`config.mk`:
```
export PLATFORM = ihp-sg13g2
export DESIGN_NAME = cyc_fifo_mc
export DESIGN_NICKNAME = d
export VERILOG_FILES = /design/src/rtl/cyc_fifo_mc.sv
export SDC_FILE = /design/constraint.sdc
export NUM_CORES = 2
export LEC_CHECK = 0
export BUFFER_PORTS_ARGS = -buffer_cell sg13g2_buf_4
export CORE_ASPECT_RATIO = 0.7
export CORE_MARGIN = 17
export CORE_UTILIZATION = 25
export CTS_BUF_LIST = sg13g2_buf_4 sg13g2_buf_8 sg13g2_buf_16
export DETAILED_ROUTE_END_ITERATION = 10
export GPL_TIMING_DRIVEN = 1
export PLACE_DENSITY = 0.48
export SLEW_MARGIN = 15
export SYNTH_ARGS = -nofsm -noshare
export SYNTH_HDL_FRONTEND = slang
export SYNTH_SLANG_ARGS = --single-unit
export TNS_END_PERCENT = 100
```
`constraint.sdc`:
```
create_clock -name clk -period 4.5 [get_ports clk]
set_input_delay 0.45 -clock clk [delete_from_list [all_inputs] [get_ports clk]]
set_output_delay 0.45 -clock clk [all_outputs]
set_load 0.02 [all_outputs]
```
`src/rtl/cyc_fifo_mc.sv`:
```
// Multi-channel cyclic weight FIFO: loads a block of cfg_len words and replays it cfg_rep times.
// Define CYC_FIFO_MC_STREAM_EN to make pass 0 readable while the block is still loading.
module cyc_fifo_mc #(
    parameter int DW    = 32,
    parameter int DEPTH = 9,
    parameter int CH    = 4,
    parameter int RW    = 8
) (
    input  logic                         clk,
    input  logic                         rst,
    input  logic                         cfg_start,
    input  logic [$clog2(DEPTH+1)-1:0]   cfg_len,
    input  logic [RW-1:0]                cfg_rep,
    input  logic                         i_valid,
    input  logic [CH*DW-1:0]             i_data,
    output logic                         full,
    output logic                         o_valid,
    input  logic                         o_ready,
    output logic [CH*DW-1:0]             o_data,
    output logic                         o_last,
    output logic                         o_done,
    output logic                         empty,
    output logic                         busy
);
    localparam int LW = $clog2(DEPTH + 1);
    localparam int PW = $clog2(DEPTH);
    localparam int WW = CH * DW;
    localparam logic [LW-1:0] LEN_MAX = LW'(DEPTH);

    typedef enum logic [1:0] {
        ST_IDLE   = 2'd0,
        ST_LOAD   = 2'd1,
        ST_REPLAY = 2'd2
    } state_t;

    state_t        r_state, w_state_nxt;
    logic [LW-1:0] r_len, w_len_nxt;
    logic [RW-1:0] r_rep, w_rep_nxt;
    logic [RW-1:0] r_pass, w_pass_nxt;
    logic [PW-1:0] r_wr, w_wr_nxt;
    logic [PW-1:0] r_rd, w_rd_nxt;
    logic [WW-1:0] r_data, w_data_nxt;
    logic          r_valid, w_valid_nxt;
    logic          r_last, w_last_nxt;
    logic          r_done, w_done_nxt;
    logic          r_full, r_empty, r_busy;
    logic          w_we, w_cfg_ok, w_xfer, w_rd_wrap, w_final;
    logic [PW-1:0] w_len_end, w_rd_inc;
    logic [WW-1:0] r_mem [DEPTH];

    assign w_cfg_ok  = cfg_start && (cfg_len != {LW{1'b0}}) && (cfg_len <= LEN_MAX)
                       && (cfg_rep != {RW{1'b0}});
    assign w_len_end = PW'(r_len - LW'(1));
    assign w_xfer    = r_valid && o_ready;
    assign w_rd_wrap = (r_rd == w_len_end);
    // Explicit wrap at len-1 so non power-of-two depths cycle correctly
    assign w_rd_inc  = w_rd_wrap ? {PW{1'b0}} : (r_rd + PW'(1));
    assign w_final   = w_rd_wrap && (r_pass == (r_rep - RW'(1)));

    assign full    = r_full;
    assign empty   = r_empty;
    assign busy    = r_busy;
    assign o_valid = r_valid;
    assign o_data  = r_data;
    assign o_last  = r_last;
    assign o_done  = r_done;

    // Block storage, shared pointers for all channels; intentionally not reset
    always_ff @(posedge clk) begin
        if (w_we) begin
            r_mem[r_wr] <= i_data;
        end
    end

    // Next-state and datapath decode
    always_comb begin
        w_state_nxt = r_state;
        w_len_nxt   = r_len;
        w_rep_nxt   = r_rep;
        w_pass_nxt  = r_pass;
        w_wr_nxt    = r_wr;
        w_rd_nxt    = r_rd;
        w_data_nxt  = r_data;
        w_valid_nxt = r_valid;
        w_last_nxt  = r_last;
        w_done_nxt  = 1'b0;
        w_we        = 1'b0;
        case (r_state)
            ST_IDLE: begin
                if (w_cfg_ok) begin
                    w_len_nxt   = cfg_len;
                    w_rep_nxt   = cfg_rep;
                    w_wr_nxt    = {PW{1'b0}};
                    w_rd_nxt    = {PW{1'b0}};
                    w_pass_nxt  = {RW{1'b0}};
                    w_state_nxt = ST_LOAD;
                end else begin
                    w_state_nxt = ST_IDLE;
                end
            end
            ST_LOAD: begin
`ifdef CYC_FIFO_MC_STREAM_EN
                // Pass 0 drains behind the writer; rd never reaches len-1 while loading
                if (r_valid) begin
                    if (o_ready) begin
                        w_rd_nxt = r_rd + PW'(1);
                        if ((r_rd + PW'(1)) < r_wr) begin
                            w_data_nxt = r_mem[r_rd + PW'(1)];
                            w_last_nxt = ((r_rd + PW'(1)) == w_len_end);
                        end else begin
                            w_valid_nxt = 1'b0;
                            w_last_nxt  = 1'b0;
                        end
                    end else begin
                        w_rd_nxt = r_rd;
                    end
                end else if (r_rd < r_wr) begin
                    w_data_nxt  = r_mem[r_rd];
                    w_valid_nxt = 1'b1;
                    w_last_nxt  = (r_rd == w_len_end);
                end else begin
                    w_valid_nxt = 1'b0;
                end
`else
                w_valid_nxt = 1'b0;
`endif
                if (i_valid) begin
                    w_we     = 1'b1;
                    w_wr_nxt = r_wr + PW'(1);
                    if (r_wr == w_len_end) begin
                        w_state_nxt = ST_REPLAY;
`ifdef CYC_FIFO_MC_STREAM_EN
                        w_rd_nxt = w_rd_nxt;
`else
                        // A one-word block has word 0 on i_data this very cycle
                        w_data_nxt  = (w_len_end == {PW{1'b0}}) ? i_data : r_mem[0];
                        w_valid_nxt = 1'b1;
                        w_last_nxt  = (w_len_end == {PW{1'b0}});
`endif
                    end else begin
                        w_state_nxt = ST_LOAD;
                    end
                end else begin
                    w_we = 1'b0;
                end
            end
            ST_REPLAY: begin
`ifdef CYC_FIFO_MC_STREAM_EN
                if (!r_valid) begin
                    w_data_nxt  = r_mem[r_rd];
                    w_valid_nxt = 1'b1;
                    w_last_nxt  = (r_rd == w_len_end);
                end else begin
                    w_valid_nxt = 1'b1;
                end
`else
                w_valid_nxt = r_valid;
`endif
                if (w_xfer) begin
                    if (w_final) begin
                        w_state_nxt = ST_IDLE;
                        w_valid_nxt = 1'b0;
                        w_last_nxt  = 1'b0;
                        w_done_nxt  = 1'b1;
                    end else begin
                        w_rd_nxt   = w_rd_inc;
                        w_pass_nxt = w_rd_wrap ? (r_pass + RW'(1)) : r_pass;
                        w_data_nxt = r_mem[w_rd_inc];
                        w_last_nxt = (w_rd_inc == w_len_end);
                    end
                end else begin
                    w_state_nxt = ST_REPLAY;
                end
            end
            default: begin
                w_state_nxt = ST_IDLE;
                w_valid_nxt = 1'b0;
                w_last_nxt  = 1'b0;
            end
        endcase
    end

    // State register
    always_ff @(posedge clk or posedge rst) begin
        if (rst) begin
            r_state <= ST_IDLE;
        end else begin
            r_state <= w_state_nxt;
        end
    end

    // Pointers, counters and registered outputs
    always_ff @(posedge clk or posedge rst) begin
        if (rst) begin
            r_len   <= {LW{1'b0}};
            r_rep   <= {RW{1'b0}};
            r_pass  <= {RW{1'b0}};
            r_wr    <= {PW{1'b0}};
            r_rd    <= {PW{1'b0}};
            r_data  <= {WW{1'b0}};
            r_valid <= 1'b0;
            r_last  <= 1'b0;
            r_done  <= 1'b0;
            r_full  <= 1'b1;
            r_empty <= 1'b1;
            r_busy  <= 1'b0;
        end else begin
            r_len   <= w_len_nxt;
            r_rep   <= w_rep_nxt;
            r_pass  <= w_pass_nxt;
            r_wr    <= w_wr_nxt;
            r_rd    <= w_rd_nxt;
            r_data  <= w_data_nxt;
            r_valid <= w_valid_nxt;
            r_last  <= w_last_nxt;
            r_done  <= w_done_nxt;
            r_full  <= (w_state_nxt != ST_LOAD);
            r_empty <= (w_state_nxt == ST_IDLE);
            r_busy  <= (w_state_nxt != ST_IDLE);
        end
    end

endmodule
```
After elaboration in Yosys (flattened, before gate mapping)
Memories as Yosys holds them, arrays and structs flattened.
Cells that the tools add are included.
{ "totals": {"elab_cells": 97, "ff_bits": 164, "latchBits": 0, "mem_bits_ro": 0, "ram_bits": 1152, "memories": 1} }
{ "mem_list": {"columns": ["memory", "words", "word_bits", "rd", "rd_clocked_by_memory_dff", "wr", "line", "source"], "rows": [
  ["r_mem", 9, 128, 2, 0, 1, "49", "logic [WW-1:0] r_mem [DEPTH];"]
]} }
{ "classes": {"n_addsub": 5, "muxes": 41, "n_bitwise": 1, "eq_ne": 14, "div": 0, "order_cmp": 1, "mul": 0, "shift": 0, "reduce_logical": 21} }
{ "op_table": {"columns": ["operator", "n"], "rows": [
  ["two-way mux 128 bit", 5],
  ["one-hot mux 128 bit (2 select lines)", 1],
  ["two-way mux 8 bit", 4],
  ["two-way mux 4 bit", 5],
  ["two-way mux 1 bit", 16],
  ["one-hot mux 4 bit (2 select lines)", 2],
  ["one-hot mux 8 bit (2 select lines)", 1],
  ["!= test 2 bit (second input constant)", 7],
  ["equality test 4 bit", 3],
  ["AND reduction 5 bit", 2],
  ["adder 4 x 1 -> 4 bit (second input constant)", 2],
  ["adder 8 x 1 -> 8 bit (second input constant)", 1],
  ["equality test 8 bit", 1],
  ["two-way mux 2 bit", 4],
  ["AND reduction 4 bit", 2],
  ["nonzero test 2 bit", 4],
  ["nonzero test 8 bit", 1],
  ["subtractor 8 x 1 -> 8 bit (second input constant)", 1],
  ["one-hot mux 1 bit (3 select lines)", 2],
  ["one-hot mux 2 bit (3 select lines)", 1],
  ["AND reduction 3 bit", 2],
  ["logical AND 1 bit", 5],
  ["<= comparator 4 bit (second input constant)", 1],
  ["logical NOT 2 bit", 2],
  ["8 further kinds", 8]
]} }

Logic depth before layout (Yosys ltp)
{ "depth": {"depth_word": 7, "depth_mapped": 14, "depth_no_buf": 7} }

Least setup slack after synthesis
Ideal clock, no wire load.
{ "synth_path": {"path_type": "input to register", "startpoint": "in i_valid", "endpoint": "reg r_data[112] (netlist: o_data[112])", "setup_slack_ns": 2.899, "setup_ns": 0.128, "t_arrival_ns": 1.473, "path_buffers": 5, "cell_stages": 11, "path_cell_list": "inv_1 or2_1 buf_4 or3_2 buf_8 a22oi_1 buf_8 buf_16 buf_8 nand3_1 o21ai_1"} }
{ "synth_between": {"elab_chain_cells": 2} }
{ "synth_rtl": {"columns": ["item", "line", "source"], "rows": [
  ["from (decl)", "14", "input logic i_valid,"],
  ["!= test 2 bit (no line)", null, null],
  ["AND reduction 5 bit (no line)", null, null],
  ["to (signal assigned)", "200", "r_data <= {WW{1'b0}};"],
  ["to (signal assigned)", "213", "r_data <= w_data_nxt;"],
  ["to (decl)", "42", "logic [WW-1:0] r_data, w_data_nxt;"]
]} }
No other way between the ends.
A chain may end at the register's enable or synchronous reset.

Worst setup path after layout
{ "layout_path": {"startpoint": "reg r_rd[2]", "endpoint": "reg r_data[79] (netlist: o_data[79])"} }
{ "layout_between": {"elab_chain_cells": 6} }
{ "layout_rtl": {"columns": ["item", "line", "source"], "rows": [
  ["from (decl)", "41", "logic [PW-1:0] r_rd, w_rd_nxt;"],
  ["from (signal assigned)", "199", "r_rd <= {PW{1'b0}};"],
  ["from (signal assigned)", "212", "r_rd <= w_rd_nxt;"],
  ["adder 4 x 1 -> 4 bit or equality test 4 bit (tied branches)", "57, 55", null],
  ["two-way mux 4 bit", "57", "assign w_rd_inc = w_rd_wrap ? {PW{1'b0}} : (r_rd + PW'(1));"],
  ["memory read (9 x 128 bit)", null, null],
  ["two-way mux 128 bit", "160", "if (w_final) begin"],
  ["two-way mux 128 bit", "159", "if (w_xfer) begin"],
  ["one-hot mux 128 bit (2 select lines)", "88", "case (r_state)"]
]} }
Parallel ways exist; a longest one is shown, timed or not. The select of a mux whose other input is x is not followed.

==> impl_metrics.json <==
{
  "nNetsFinal": 7569,
  "coreArea_um2": 481000,
  "synth_area_um2": 121000,
  "drtPass1Iterations": 5,
  "yosys-top-cells-count": "mux2_1 (1,676), dfrbpq_1 (1,316), o21ai_1 (527)",
  "synth-seq-cells": 1316,
  "p_per_area_nw_per_um2": 325,
  "dp_hpwl_um": 219000,
  "drt_wl_total_um": 281000,
  "grt_first_pass_wirelength_um": 405000,
  "fin_crit_ns": 3.06,
  "synth.avg_cell_area_um2": 21.6,
  "grt_pass1_vias": 49200,
  "post-synth-top-area-fraction_pct": 53.3,
  "io_pins": 279,
  "grt_overflow_total": 0,
  "timing.critical_path.buf_inv": 8,
  "port_buffers": 278,
  "fmax_ghz": 0.327,
  "cts_tree": "built",
  "metal3_length_um": 146000,
  "vdd_drop_max_mv": 3.84,
  "fp-row-count": 153,
  "drv_slew": 0,
  "gp_congestion": 0.465,
  "cap_violations": 0,
  "wl_per_cell_um": 37.7,
  "dpl.cell_count": 7216,
  "cp-end-kind": "flop",
  "antenna_found_initial": 2,
  "routed_via_density": 5.92,
  "hold_viol_final": 0,
  "setup_viol": 0,
  "outcome": "finished clean",
  "postCtsResizedCells": 0,
  "ys_types": 41,
  "ant_nets": 0,
  "cts_buffer_depth": 4,
  "min_period_over_period_pct": 67.9,
  "postCtsSetupRepairBufs": 0,
  "synth_seq_area_share_pct": 53.3,
  "dieArea_um2": 533000,
  "drv_fanout": 0,
  "layout-drive-gt1-share_pct": 7.78,
  "cts.sinks": 1316,
  "leakagePower_nw": 22100,
  "fp.dieW_um": 865,
  "wl_metal2_um": 133000,
  "cp_slowest_cell": "buf_1",
  "start_util_pct": 25.2,
  "criticalPathCategory": "reg2reg",
  "area_growth_pct": 16.8,
  "stdcell_count": 7439,
  "skew_ns": 0.0132,
  "hold_path_class": "in2reg",
  "h-tree-depth": 5,
  "cts_buffers": 206,
  "grt_usage_pct": 6.57,
  "nWellTaps": 0,
  "drc": 0,
  "setup_tns_ns": 0,
  "die_y_um": 616,
  "grt_max_degree": 9,
  "finalPower_mw": 45.9,
  "start_kind": "flop",
  "antenna_cells": 0,
  "cts_hold_buf": 0,
  "clkLatencyLatePin_ns": 0.40,
  "vias": 44100,
  "tightest_slew_ns": 0.879,
  "fillers": 31300,
  "synth_ff_type": "dfrbpq_1",
  "crit_chain": "buf_1, buf_1, buf_1, buf_1, buf_1, buf_1, buf_1, buf_1, mux2_1, nor3_1, o21ai_1, nand2b_1, nand3_1, o21ai_1",
  "cp.arrival_ns": 3.32,
  "ys_warn_count": 1,
  "cp_max_fo": 8,
  "crit_required_ns": 4.76,
  "slew_headroom_pct": 64.9,
  "crit_family": "buffers and inverters",
  "yosys-top-cells-area": "dfrbpq_1 (53%), mux2_1 (25%), o21ai_1 (4.0%)",
  "critPathMaxStageDelay_ns": 0.30,
  "synthMostInstantiatedCell": "mux2_1",
  "path_clk_slew_ns": 0.03,
  "crit_top_cell": "buf_1",
  "metal4_length_um": 1630,
  "yosys.area.top_type": "dfrbpq_1",
  "syn_inst": 5603,
  "first_iter_violations": 1461,
  "rsz0062_at_grt": "no",
  "clk_root_buffer_cell": "buf_16"
}
## final timing paths
check | to | startpoint | slack (ns) | cells after the start
worst max-delay path | o_data[79]$_DFFE_PP0P_ | r_rd[2]$_DFFE_PP0P_ | 1.44 | 14
worst min-delay path | r_mem[0][109]$_DFFE_PP_ | i_data[109] | 0.22 | 3
worst max register to register | o_data[79]$_DFFE_PP0P_ | r_rd[2]$_DFFE_PP0P_ | 1.44 | 14
worst min register to register | r_mem[5][97]$_DFFE_PP_ | r_mem[5][97]$_DFFE_PP_ | 0.31 | 1
max in group asynchronous | o_data[111]$_DFFE_PP0P_ | rst | 2.75 | 5
min in group asynchronous | o_data[73]$_DFFE_PP0P_ | rst | 1.04 | 3
## cell type report
type | instances | area [µm²] | area share, %
Sequential cell | 1316 | 64500 | 45.6
Multi-Input combinational cell | 3553 | 47700 | 33.8
Clock buffer | 222 | 10000 | 7.11
Timing Repair Buffer | 1057 | 9960 | 7.05
Tie cell | 1152 | 8360 | 5.92
Inverter | 138 | 753 | 0.533
Clock inverter | 1 | 5.44 | 0.00385
## per-layer routing
metal / up-vias / share of wire [%] / GRT usage (%)
Metal1: 23300 / - / -
Metal2: 20400 / 47 / 13.7
Metal3: 287 / 52 / 12.7
Metal4: 2 / 0.58 / 0
Metal5: - / 0.0014 / 0
## power breakdown
group	total, mW	switching (mW)	internal, mW
Clock	11.0	3.82	7.16
Combinational	9.72	4.23	5.48
Sequential	25.2	2.00	23.2
Total	45.9	10.1	35.8
## cells by family after synthesis
logic type	Yosys count	synth area share [%]
mux	1677	25.2
flops	1316	53.3
compound gates	955	7.61
simple gates	904	6.45
buf+inv	733	7.26
xor+xnor	17	0.204
other cells	1	0.00600
## worst min-delay path: cells and delay by family
family,cells,cell delay [ns]
buffers and inverters,1,0.06
AND/OR/NAND/NOR,1,0.03
AO/OA/AOI/OAI,1,0.04
## layout by cell type, fill, tap and decap left out, types with 137 or more instances in the layout
cell type | netlist | routed
buf_16 | 43 | 221
nand2_1 | 149 | 149
dfrbpq_1 | 1316 | 1316
nor2_1 | 151 | 151
buf_1 | 293 | 715
nor3_1 | 139 | 139
a22oi_1 | 263 | 263
o21ai_1 | 527 | 527
nand2b_1 | 147 | 147
tiehi | 1 | 1152
buf_4 | 45 | 287
a21oi_1 | 149 | 149
inv_1 | 137 | 138
mux2_1 | 1676 | 1676
nand3_1 | 137 | 137
## flip-flops by register name, summed over array words and instances, names as in the netlist
| name | count |
|---|---|
| empty | 1 |
| o_done | 1 |
| o_valid | 1 |
| r_len | 4 |
| r_pass | 8 |
| o_last | 1 |
| r_rep | 8 |
| full | 1 |
| r_wr | 4 |
| r_state | 2 |
| r_rd | 4 |
| o_data | 128 |
| busy | 1 |
| r_mem | 1152 |
## through the flow
step	hold WS, ns	area, µm²	utilization (%)	worst slack (ns)
2_1_floorplan	0.297	129000	-	1.05
3_3_place_gp	0.301	131000	27.3	1.40
3_5_place_dp	0.307	131000	27.3	1.36
4_1_cts	0.0546	141000	29.4	1.34
5_1_grt	0.0781	141000	29.4	1.13
6_report	0.224	141000	29.4	1.44
No activity file was read; power rests on OpenSTA's default activity.
